## config.mk

```make
export PLATFORM = ihp-sg13g2
export DESIGN_NAME = pipeline_ctrl
export DESIGN_NICKNAME = d
export VERILOG_FILES = /design/src/rtl/pipeline_ctrl.sv
export SDC_FILE = /design/constraint.sdc
export NUM_CORES = 1
export LEC_CHECK = 0
export ABC_AREA = 1
export BUFFER_PORTS_ARGS = -buffer_cell sg13g2_buf_2
export CAP_MARGIN = 30
export CELL_PAD_IN_SITES_DETAIL_PLACEMENT = 2
export CELL_PAD_IN_SITES_GLOBAL_PLACEMENT = 2
export CORE_AREA = 17 17 150 153
export CTS_CLUSTER_SIZE = 4
export DETAILED_ROUTE_END_ITERATION = 10
export DIE_AREA = 0 0 167 170
export GPL_TIMING_DRIVEN = 0
export PLACE_DENSITY_LB_ADDON = 0.1
export REMOVE_ABC_BUFFERS = 1
export SYNTH_ARGS = -nofsm -noshare
export SYNTH_HDL_FRONTEND = slang
export SYNTH_SLANG_ARGS = --single-unit
```

## constraint.sdc

```tcl
create_clock -name CLK -period 4.48 [get_ports CLK]
set_input_delay 0.896 -clock CLK [delete_from_list [all_inputs] [get_ports CLK]]
set_output_delay 0.896 -clock CLK [all_outputs]
set_load 0.05 [all_outputs]
```

## src/rtl/pipeline_ctrl.sv

```systemverilog
// Hazard/stall controller for a 5-stage pipe: per-latch commands, PC enable,
// halt-drain sequencing and saturating stall/flush performance counters.
package pipeline_ctrl_pkg;
  typedef enum logic [1:0] {
    PIPE_UPDATE = 2'd0,
    PIPE_STALL  = 2'd1,
    PIPE_FLUSH  = 2'd2
  } pipe_state_t;
endpackage

module pipeline_ctrl
  import pipeline_ctrl_pkg::*;
#(
  parameter int unsigned CNT_W = 32
) (
  input  logic             CLK,
  input  logic             RST,
  input  logic             ihit,
  input  logic             dhit,
  input  logic             dmem_req,
  input  logic             redirect_mem,
  input  logic             halt_mem,
  input  logic             load_ex,
  input  logic [4:0]       regWSEL_ex,
  input  logic [4:0]       rs_dec,
  input  logic [4:0]       rt_dec,
  input  logic             uses_rt_dec,
  output pipe_state_t      fd_state,
  output pipe_state_t      de_state,
  output pipe_state_t      em_state,
  output pipe_state_t      mw_state,
  output logic             pc_en,
  output logic             halted,
  output logic [CNT_W-1:0] stall_cycles,
  output logic [CNT_W-1:0] flush_events
);

  typedef enum logic [1:0] {
    S_RUN    = 2'd0,
    S_DRAIN  = 2'd1,
    S_HALTED = 2'd2
  } ctrl_state_t;

  localparam logic [CNT_W-1:0] CNT_MAX = {CNT_W{1'b1}};

  ctrl_state_t state, state_nxt;
  logic        load_use;
  logic        stall_inc;
  logic        flush_inc;

  // A load writing r0 never creates a dependency.
  assign load_use = load_ex && (regWSEL_ex != 5'd0) &&
                    ((regWSEL_ex == rs_dec) || (uses_rt_dec && (regWSEL_ex == rt_dec)));

  assign halted = (state == S_HALTED);

  always_ff @(posedge CLK or posedge RST) begin
    if (RST) state <= S_RUN;
    else     state <= state_nxt;
  end

  // Priority arbitration; a pending memory wait masks every lower decision.
  always_comb begin
    state_nxt = state;
    fd_state  = PIPE_UPDATE;
    de_state  = PIPE_UPDATE;
    em_state  = PIPE_UPDATE;
    mw_state  = PIPE_UPDATE;
    pc_en     = 1'b0;
    stall_inc = 1'b0;
    flush_inc = 1'b0;
    case (state)
      S_RUN: begin
        if (dmem_req && !dhit) begin
          fd_state = PIPE_STALL;
          de_state = PIPE_STALL;
          em_state = PIPE_STALL;
          mw_state = PIPE_FLUSH;
        end else if (halt_mem) begin
          fd_state  = PIPE_FLUSH;
          de_state  = PIPE_FLUSH;
          em_state  = PIPE_FLUSH;
          state_nxt = S_DRAIN;
        end else if (redirect_mem) begin
          fd_state  = PIPE_FLUSH;
          de_state  = PIPE_FLUSH;
          em_state  = PIPE_FLUSH;
          pc_en     = 1'b1;
          flush_inc = 1'b1;
        end else if (load_use) begin
          fd_state = PIPE_STALL;
          de_state = PIPE_FLUSH;
        end else if (!ihit) begin
          fd_state = PIPE_FLUSH;
        end else begin
          pc_en = 1'b1;
        end
        stall_inc = !pc_en;
      end
      S_DRAIN: begin
        fd_state  = PIPE_FLUSH;
        de_state  = PIPE_FLUSH;
        em_state  = PIPE_FLUSH;
        mw_state  = PIPE_STALL;
        state_nxt = S_HALTED;
      end
      S_HALTED: begin
        fd_state = PIPE_STALL;
        de_state = PIPE_STALL;
        em_state = PIPE_STALL;
        mw_state = PIPE_STALL;
      end
      default: begin
        fd_state  = PIPE_FLUSH;
        de_state  = PIPE_FLUSH;
        em_state  = PIPE_FLUSH;
        mw_state  = PIPE_FLUSH;
        state_nxt = S_RUN;
      end
    endcase
    // Reset forces bubbles into every latch regardless of the inputs.
    if (RST) begin
      fd_state  = PIPE_FLUSH;
      de_state  = PIPE_FLUSH;
      em_state  = PIPE_FLUSH;
      mw_state  = PIPE_FLUSH;
      pc_en     = 1'b0;
      stall_inc = 1'b0;
      flush_inc = 1'b0;
      state_nxt = S_RUN;
    end
  end

  always_ff @(posedge CLK or posedge RST) begin
    if (RST) begin
      stall_cycles <= '0;
      flush_events <= '0;
    end else begin
      if (stall_inc && (stall_cycles != CNT_MAX)) stall_cycles <= stall_cycles + CNT_W'(1);
      if (flush_inc && (flush_events != CNT_MAX)) flush_events <= flush_events + CNT_W'(1);
    end
  end

endmodule

```

**Yosys cells after proc, flatten, opt, wreduce, memory -nomap -nowiden**

Index checks and enable logic that the tools add are counted.

- Bits in registers: 66
- Bits of input ports: 24
- Output and inout bits: 74
- Word-level logic and storage cells: 67

- Add/sub/neg operators: 2
- Equal/unequal tests: 9
- Muxes and demuxes: 40
- Reduce and logical (&&, ||, !) cells: 13

Operators with widths:

| operator | count |
|---|---|
| 32-bit by 1-bit adder with 32-bit output (second input constant) | 2 |
| 32-bit != test (second input constant) | 2 |
| 2-bit two-way mux | 20 |
| 2-bit one-hot mux with 2 select lines | 4 |
| 1-bit two-way mux | 15 |
| 5-bit == test | 2 |
| 1-bit logical AND | 6 |
| 3-bit != test (second input constant) | 2 |
| 2-bit one-hot mux with 3 select lines | 1 |
| 5-bit nonzero test | 1 |
| 3-bit AND reduction | 1 |
| 2-bit by 1-bit == test with 1-bit output (second input constant) | 1 |
| 2-bit == test (second input constant) | 1 |
| 1-bit logical NOT | 2 |
| 2-bit logical NOT | 1 |
| 2-bit != test (second input constant) | 1 |
| 2-bit OR reduction | 1 |
| 1-bit logical OR | 1 |

**Logic depth before layout (Yosys ltp)**

Gate-level depths: netlist of run 1.

- Depth in word-level cells: 13
- Gate-level depth with buffers: 22
- Mapped depth without buffers: 21

**Least setup slack after synthesis of run 1**

Ideal clock, no wire load.

- Kind: in2out
- Start point: input dmem_req
- End point: output fd_state[1]
- Arrival: 2644 ps
- Required time: 3584 ps
- Slack: 940 ps
- Stages: 6
- Buffers on the path: 0
- Cells stage by stage: nor2b_1 inv_1 a21oi_1 nor2_1 a21oi_1 a21oi_1

- Word-level cells in the longest chain between the ends: 4

RTL lines:

| element | line | source |
|---|---|---|
| start: declaration | 20 | `input logic dmem_req,` |
| 1-bit logical AND | 74 | `if (dmem_req && !dhit) begin` |
| 2-bit two-way mux | 74 |  |
| 2-bit one-hot mux with 2 select lines | 72 | `case (state)` |
| 2-bit two-way mux | 122 | `if (RST) begin` |
| end: declaration | 28 | `output pipe_state_t fd_state,` |

Every way passes these cells.

**Worst setup path after layout of run 1**

- Start point: input RST
- End point: output mw_state[1]

- Word-level cells in the longest chain between the ends: 1

RTL lines:

| element | line | source |
|---|---|---|
| start: declaration | 17 | `input logic RST,` |
| 2-bit two-way mux | 122 |  |
| end: declaration | 31 | `output pipe_state_t mw_state,` |

Every way passes these cells.

==> flow_summary.ini, run 1 <==
[status]
outcome = finished with violations
violations = max-fanout violations

[worst_setup_path]
cp.required_ns = 3.58
worstPathMaxFanout = 8
start_kind = input pin
critPathArrivalTime_ns = 2.24
worstSetupPathType = in -> out
end_kind = output port

[routing]
drt-pass1-iter-count = 4
wire_per_inst_um = 26.4
first_iter_violations = 104
routed_via_density = 5.52
vias = 3027
wirelength_um = 14400
drc = 0
ant_nets = 0

[clock_network]
clock-sinks = 66
clk_pin_slew_ns = 0.03
post_cts_resized = 0
insertion_delay_ns = 0.33
post-cts-setup-buffers = 0
cts_tree = built
clock_path_buffers = 2
cts_hold_buf = 0
cts_inserted_buffers = 17
cts_max_level = 4
cts_root_buffer = buf_4

[floorplan]
die-area_sq_um = 28400
die_width_um = 167
start_util_pct = 36.4
rows = 35
tap_cells = 0
pin_count = 98
core_area_sq_um = 17500
die_height_um = 170

[synth]
ys_seq_area_share_pct = 50.7
synth_cell_types = 25
synth.top_cells.by_count = 66 x dfrbpq_1, 60 x nand2_1, 47 x xnor2_1, 45 x inv_1, 37 x o21ai_1
synth_seq_cells = 66
yosysTopAreaCell = dfrbpq_1
syn_area_sq_um = 6380
synth_area_per_cell_sq_um = 15.8
synth_flop_cell = dfrbpq_1
yosysWarnings = 1
synth.most_common_cell = dfrbpq_1
synth_area_leaders = dfrbpq_1 51%, xnor2_1 11%, nand2_1 6.8%
netlist_instances = 403
yosys.area.top_type_share_pct = 50.7

[global_route]
grt_max_degree = 17
grt_pass1_vias = 3448
grt_overflow = 0
grt.total_usage_pct = 7.24
grt_pass1_wl_um = 23200
antenna_found_initial = 0

[power_and_ir_drop]
power_density_nw_per_um2 = 249
power.leakage_nw = 627
fin_total_pwr_mw = 1.96
peakVddDrop_mv = 5.25

[final_layout]
instances_no_fill = 548
drive_gt1_share_pct = 23.0
multi_input_area_sq_um = 2810
syn_to_final_growth_pct = 22.9
nets = 560
seqCellArea_sq_um = 3230
post-route-cell-area_sq_um = 7850
diodes = 0
num-fill-cells = 1186

[job]
maxCapViolCount = 0

[placed_design]
placed_cells = 517
place_area_sq_um = 7380
port_buffers = 97
dp_hpwl_um = 11500
gp_congestion = 0.544
pre_cts_slack_ns = 1.28

[sta]
fin_worst_skew_ns = 0.00492
period_minus_slack_ns = 3.14
final_hold_viol_count = 0
setup_ws_ns = 1.34
fin_crit_sh_pct = 70.1
timing.final.max_slew_violations = 0
setup_viol = 0
clock.fmax_mhz = 319
relSlewSlack_pct = 89.9
drv_fanout = 1
rsz0062_at_grt = no
setup_tns_ns = 0
worst_pin_slew_ns = 0.253

[min_path]
hold_class = reg -> reg
metal layers:
metal | GRT usage, % | wire length, um
Metal3 | 11.4 | 6480
Metal4 | 0 | 80
Metal2 | 18.6 | 7890
Metal5 | 0 | 0
final cells by class:
type                    instances  area share, %
clock inverters                14          0.971
multi-input cells             280           35.8
clock buffers                  17           4.99
inverters                      45           3.12
repair buffers                126           13.9
flip-flops and latches         66           41.2
metrics by stage:
stage	hold slack, ns	utilization, %
floorplan	0.254	-
global placement	0.278	40.9
detailed placement	0.288	42.1
CTS	0.294	44.8
global route	0.316	44.8
finish	0.285	44.8
final timing paths:
kind | from | to | slack [ns] | cells after the start
worst min-delay path | state[1] | state[0] | 0.28 | 1
worst max-delay path | RST | mw_state[1] | 1.34 | 10
min in group asynchronous | RST | stall_cycles[7] | 1.07 | 4
worst max register to register | stall_cycles[0] | stall_cycles[18] | 1.39 | 17
worst min register to register | state[1] | state[0] | 0.28 | 1
max in group asynchronous | RST | flush_events[27] | 2.80 | 6
layout by cell type (no fill, tap or decap):
cell	count
buf_2	97
dfrbpq_1	66
nand2_1	60
inv_1	59
xnor2_1	47
o21ai_1	37
buf_1	29
nor2_1	25
nand3_1	24
buf_8	16
nor2b_1	14
nand4_1	14
a21oi_1	11
xor2_1	11
nor3_1	9
nor3_2	6
nand2b_1	4
nor2b_2	3
nor4_1	3
and2_1	3
and3_1	2
a22oi_1	2
nand2_2	2
nor2_2	1
nand3b_1	1
a21o_1	1
buf_4	1
power by group:
group          switching, mW  internal (mW)
Combinational          0.335          0.147
Sequential            0.0729          0.943
Clock                  0.180          0.278
registers in the layout, indices dropped and copies added, names as in the netlist:
signal and cells:
state 2, stall_cycles 32, flush_events 32
logic make-up after synthesis:
family / count (synthesis) / synth area share [%]
compound gates: 51 / 7.36
xor+xnor: 58 / 13.2
buf+inv: 57 / 5.32
flops: 66 / 50.7
simple gates: 171 / 23.5
critical path: stages:
cell,delay [ns]
buf_2,0.07
inv_1,0.04
buf_1,0.13
buf_1,0.19
buf_1,0.24
buf_1,0.27
a21oi_1,0.17
inv_1,0.06
o21ai_1,0.05
buf_2,0.14
No activity file was read; power rests on OpenSTA's default activity.
==> run 2: changes to the inputs <==
CORE_AREA = 17 17 156 159   (was 17 17 150 153)
DIE_AREA = 0 0 173 176   (was 0 0 167 170)
clock period = 3.2 ns   (was 4.48 ns; I/O delays follow)
==> run 2 against run 1 <==
  * Die area rose by 7.2%
  * The flow still finishes with violations (max-fanout violations)
  * Sequential cell count did not move
  * Final area rose by 6.4%
==> flow_summary.ini, run 2 (synthesis results as in run 1) <==
[routing]
top_layer = Metal4
route.metal3.wl_um = 6750
vias = 3089
drt-metal2-wl_um = 8460
drc = 0
drt-pass1-iter-count = 4
metal4_length_um = 41
routed_via_density = 5.48
ant_nets = 0
first_iter_violations = 112
wirelength_um = 15200
wire_per_inst_um = 27.0

[placed_design]
placed_cells = 518
dp_hpwl_um = 11900
port_buffers = 97
gp_congestion = 0.560

[clock_network]
clk_pin_slew_ns = 0.03
cts_root_buffer = buf_8
cts_max_level = 4
insertion_delay_ns = 0.30
clock_path_buffers = 2
cts_inserted_buffers = 17
clock-sinks = 66
cts_tree = built

[sta]
fin_crit_sh_pct = 89.6
drv_fanout = 1
period_minus_slack_ns = 2.87
worst_pin_slew_ns = 0.261
setup_viol = 0
fin_worst_skew_ns = 0.00765
timing.final.max_slew_violations = 0
setup_tns_ns = 0
final_hold_viol_count = 0
relSlewSlack_pct = 89.6
clock.fmax_mhz = 349

[worst_setup_path]
slowest_delay_ns = 0.23
worstSetupPathType = reg -> reg
crit_path_top_delay_cell = dfrbpq_1
start_kind = flop
crit_family = simple AND/OR/NAND/NOR gates
r2r_slack_ns = 0.33
crit_top_cell = nor3_2
worstPathMaxFanout = 8
worstReg2RegStart = stall_cycles[1]
cp.required_ns = 3.36
end_kind = flop
startpoint = stall_cycles[1]
path_cells = nand2_2 > nor3_2 > nand4_1 > buf_2 > nor3_2 > nand4_1 > buf_2 > nor3_2 > nand4_1 > nor3_2 > nand4_1 > nor3_2 > nand2_1 > o21ai_1 > buf_1 > buf_1 > nand2_1 > o21ai_1
critPathArrivalTime_ns = 3.03
critPathBufInv = 4

[final_layout]
layout_commonest_cell = buf_2
diodes = 0
final_cell_mix = 101 x buf_2, 66 x dfrbpq_1, 59 x inv_1
reg_top3 = flush_events x32, stall_cycles x32, state x2
instances_no_fill = 564
nets = 576
syn_to_final_growth_pct = 30.8
seqCellArea_sq_um = 3230
num-fill-cells = 1312
multi_input_area_sq_um = 2830
drive_gt1_share_pct = 23.9

[status]
violations = max-fanout violations
outcome = finished with violations

[min_path]
hp-start = state[1]
hold_class = reg -> reg

[floorplan]
die-area_sq_um = 30400
die_height_um = 176
pin_count = 98
start_util_pct = 32.9
rows = 37
core_area_sq_um = 19400
tap_cells = 0
die_width_um = 173

[power_and_ir_drop]
clockPowerShare_pct = 33.8
internal-power_mw = 2.29
power_frac_comb_pct = 21.4
p_sw_uw = 891
swShare_pct = 28.0
power_density_nw_per_um2 = 381
power.leakage_nw = 722
peakVddDrop_mv = 5.34
power_frac_seq_pct = 44.8

[global_route]
grt_pass1_vias = 3494
grt_overflow = 0
grt_pass1_wl_um = 24000
grt.total_usage_pct = 6.97
grt_max_degree = 17
antenna_found_initial = 0

[job]
maxCapViolCount = 0
[run 2: changes by cell type in the layout (fill, tap and decap cells not counted), sizes merged]
| cell | previous run | this run |
|---|---|---|
| buf | 143 | 159 |
[run 2: final cells by class]
type | instances | area share [%]
Sequential cell | 66 | 38.7
Multi-Input combinational cell | 280 | 33.8
Inverter | 45 | 2.93
Clock buffer | 17 | 8.97
Timing Repair Buffer | 142 | 14.6
Clock inverter | 14 | 0.913
[run 2: final timing paths]
path / end / cells after the start
worst max-delay path: stall_cycles[19] / 18
worst min-delay path: state[0] / 1
worst max register to register: stall_cycles[19] / 18
worst min register to register: state[0] / 1
max in group asynchronous: stall_cycles[22] / 5
min in group asynchronous: flush_events[2] / 4
[run 2: layer usage]
layer / vias to the layer above / GRT usage [%]
Metal1: 1679 / -
Metal2: 1402 / 18.1
Metal3: 8 / 10.7
Metal4: 0 / 0.0451
Metal5: - / 0
[run 2: power groups by stage]
stage                     Sequential [mW]  Clock [mW]  Combinational (mW)
after floorplan                      1.66           0               0.235
after global placement               1.44           0               0.662
after detailed placement             1.44           0               0.689
after CTS                            1.43        1.10               0.694
after global routing                 1.45        1.13               0.733
final                                1.42        1.08               0.679
[run 2: stage by stage]
step | utilization (%) | power (mW) | instance area [sq um] | hold slack, ns | worst slack (ns)
finish | 43.0 | 3.18 | 8350 | 0.282 | 0.332
global placement | 36.9 | 2.10 | 7170 | 0.271 | -0.269
CTS | 42.3 | 3.22 | 8210 | 0.285 | 0.0413
floorplan | - | 1.89 | 6290 | 0.254 | -0.253
detailed placement | 38.1 | 2.13 | 7390 | 0.280 | -0.155
global route | 43.0 | 3.31 | 8350 | 0.307 | -0.0601
[run 2: what timing repair did]
item | 4_1_cts | 5_1_grt
pin swaps | 0 | 7
gates cloned | 0 | 0
setup endpoints to repair | 6 | 53
hold buffers | 0 | 0
gates resized for setup | 2 | 6
setup buffers | 0 | 16
==> run 3: changes to the inputs <==
--- a/config.mk
+++ b/config.mk
@@ -6,13 +6,12 @@
 export NUM_CORES = 1
 export LEC_CHECK = 0
-export ABC_AREA = 1
 export BUFFER_PORTS_ARGS = -buffer_cell sg13g2_buf_2
 export CAP_MARGIN = 30
 export CELL_PAD_IN_SITES_DETAIL_PLACEMENT = 2
 export CELL_PAD_IN_SITES_GLOBAL_PLACEMENT = 2
-export CORE_AREA = 17 17 156 159
+export CORE_AREA = 17 17 148 151
 export CTS_CLUSTER_SIZE = 4
 export DETAILED_ROUTE_END_ITERATION = 10
-export DIE_AREA = 0 0 173 176
+export DIE_AREA = 0 0 165 168
 export GPL_TIMING_DRIVEN = 0
 export PLACE_DENSITY_LB_ADDON = 0.1
==> constraint.sdc (replaced) <==
create_clock -name CLK -period 3.2 [get_ports CLK]
set_input_delay 0.48 -clock CLK [delete_from_list [all_inputs] [get_ports CLK]]
set_output_delay 0.48 -clock CLK [all_outputs]
set_load 0.05 [all_outputs]
==> run 3 against run 2 <==
  * The flow still finishes with violations (max-fanout violations)
  * Synthesized cell count is 21% lower
  * Sequential power is 13% lower
  * Global-route usage is 0.32 points lower
  * Core utilization is 1.6 points higher
  * Via count is 13% lower
  * Clock power is 41% lower
  * Worst hold slack better by 0.012 ns
  * Sequential cell count stayed put
  * Clock skew is 0.0042 ns lower
  * Combinational power is 64% lower
  * First-iteration DRC count is 1.8% lower
  * Critical path type is now in -> out
  * Largest power group unchanged
  * Non-clock buffer count is 26 lower
==> flow_summary.ini, run 3 <==
[status]
outcome = finished with violations
violations = max-fanout violations

[floorplan]
rows = 34
core_area_sq_um = 16800
pin_count = 98
die_width_um = 165
tap_cells = 0
start_util_pct = 36.1
die-area_sq_um = 27700
die_height_um = 168

[synth]
netlist_instances = 319
synth_seq_cells = 66
yosysTopAreaCell = dfrbpq_1
synth_cell_types = 31
synth.top_cells.by_count = 66 x dfrbpq_1, 48 x xnor2_1, 24 x nand2_1, 22 x nand4_1
synth_flop_cell = dfrbpq_1
synth_area_per_cell_sq_um = 19.0
synth.most_common_cell = dfrbpq_1
yosys.area.top_type_share_pct = 53.4
ys_seq_area_share_pct = 53.4
syn_area_sq_um = 6060
synth_area_leaders = dfrbpq_1 53%, xnor2_1 12%, xor2_1 4.3%
yosysWarnings = 1

[global_route]
grt_pass1_vias = 3068
grt.total_usage_pct = 6.65
antenna_found_initial = 0
grt_pass1_wl_um = 20700
grt_overflow = 0
grt_max_degree = 17

[final_layout]
final_cell_mix = 97 x buf_2, 66 x dfrbpq_1, 48 x xnor2_1
layout_commonest_cell = buf_2
num-fill-cells = 1096
seqCellArea_sq_um = 3230
multi_input_area_sq_um = 2720
reg_top3 = flush_events x32, stall_cycles x32, state x2
diodes = 0
drive_gt1_share_pct = 26.1
syn_to_final_growth_pct = 23.7
nets = 472
post-route-cell-area_sq_um = 7490

[min_path]
hold_class = reg -> reg

[worst_setup_path]
worstPathMaxFanout = 3
cp.required_ns = 2.72
crit_path_top_delay_cell = nand2b_1
path_cells = buf_2 > xor2_1 > nor4_2 > a22oi_1 > nand2b_1 > o21ai_1 > a21oi_1 > buf_2
crit_top_cell = buf_2
slowest_delay_ns = 0.16
worstSetupPathType = in -> out
r2r_slack_ns = 1.54
end_kind = output port
critPathArrivalTime_ns = 1.50
start_kind = input pin

[job]
maxCapViolCount = 0

[routing]
first_iter_violations = 110
wirelength_um = 13200
routed_via_density = 5.84
vias = 2688
drt-metal2-wl_um = 7020
drc = 0
route.metal3.wl_um = 6150
drt-pass1-iter-count = 4
ant_nets = 0
metal4_length_um = 10
wire_per_inst_um = 28.7

[clock_network]
cts_tree = built
cts_hold_buf = 0
cts_max_level = 4
clk_pin_slew_ns = 0.03
cts_root_buffer = buf_4
clock_path_buffers = 2
cts_inserted_buffers = 17
post_cts_resized = 0
insertion_delay_ns = 0.33
clock-sinks = 66
post-cts-setup-buffers = 0

[power_and_ir_drop]
peakVddDrop_mv = 3.76
power.leakage_nw = 608
power_density_nw_per_um2 = 282

[sta]
final_hold_viol_count = 0
timing.final.max_slew_violations = 0
drv_fanout = 1
period_minus_slack_ns = 1.98
setup_viol = 0
worst_pin_slew_ns = 0.359
rsz0062_at_grt = no
fin_crit_sh_pct = 62.0
clock.fmax_mhz = 504
fin_worst_skew_ns = 0.00348
setup_tns_ns = 0
relSlewSlack_pct = 85.7

[placed_design]
place_area_sq_um = 7030
port_buffers = 97
gp_congestion = 0.594
dp_hpwl_um = 10400
run 3: cell types whose count changed after synthesis, moves of 8 or more:
cell and delta:
nand4_1 +8, nor2b_1 -11, inv_1 -35, nand2_1 -36, nor2_1 -13, and2_1 +16, o21ai_1 -33, and4_1 +16
run 3: cell families (layout without fill, tap and decap cells):
| kind of cell | after synthesis | count (layout) | share of synthesized area [%] |
|---|---|---|---|
| muxes | 5 | 5 | 1.50 |
| DFF | 66 | 66 | 53.4 |
| AOI/OAI and AO/OA | 16 | 16 | 2.72 |
| and+or+nand+nor | 150 | 150 | 24.9 |
| buffers and inverters | 16 | 157 | 1.74 |
| xor gates and xnor gates | 66 | 66 | 15.8 |
run 3: stage by stage:
step	total power [mW]	worst slack, ns	utilization (%)	hold WS [ns]	std cells
after detailed placement	1.49	1.21	41.9	0.286	429
after global placement	1.48	0.715	41.0	0.278	410
final	2.12	1.22	44.7	0.293	460
after CTS	2.14	1.20	44.7	0.297	460
after global routing	2.19	1.11	44.7	0.304	460
after floorplan	1.39	0.272	-	0.369	313
run 3: final timing paths:
path	startpoint	endpoint	cells past startpoint
setup / recovery	regWSEL_ex[1]	fd_state[1]	8
hold / removal	stall_cycles[7]	stall_cycles[7]	1
setup reg to reg	stall_cycles[0]	stall_cycles[29]	7
hold reg to reg	stall_cycles[7]	stall_cycles[7]	1
max in group asynchronous	RST	stall_cycles[17]	5
min in group asynchronous	RST	stall_cycles[30]	3
run 3: worst max-delay path: cells and delay by family:
family / cells / cell delay (ns)
buffers and inverters: 2 / 0.24
XOR/XNOR: 1 / 0.11
AO/OA/AOI/OAI: 3 / 0.36
AND/OR/NAND/NOR: 2 / 0.31
run 3: per-layer routing:
metal | part of all wire, % | GRT usage, %
Metal2 | 53 | 16.0
Metal3 | 47 | 11.1
Metal4 | 0.076 | 0
Metal5 | 0 | 0
run 3: power by group:
part	switching [mW]	internal [mW]	total (mW)
sequential	0.0443	1.19	1.23
clock	0.251	0.390	0.641
combinational	0.169	0.0742	0.243
run 3: area by class of cell:
class | count | area share (%)
Timing Repair Buffer | 116 | 13.6
Inverter | 10 | 0.726
Multi-Input combinational cell | 237 | 36.3
Clock inverter | 14 | 1.02
Clock buffer | 17 | 5.23
Sequential cell | 66 | 43.1
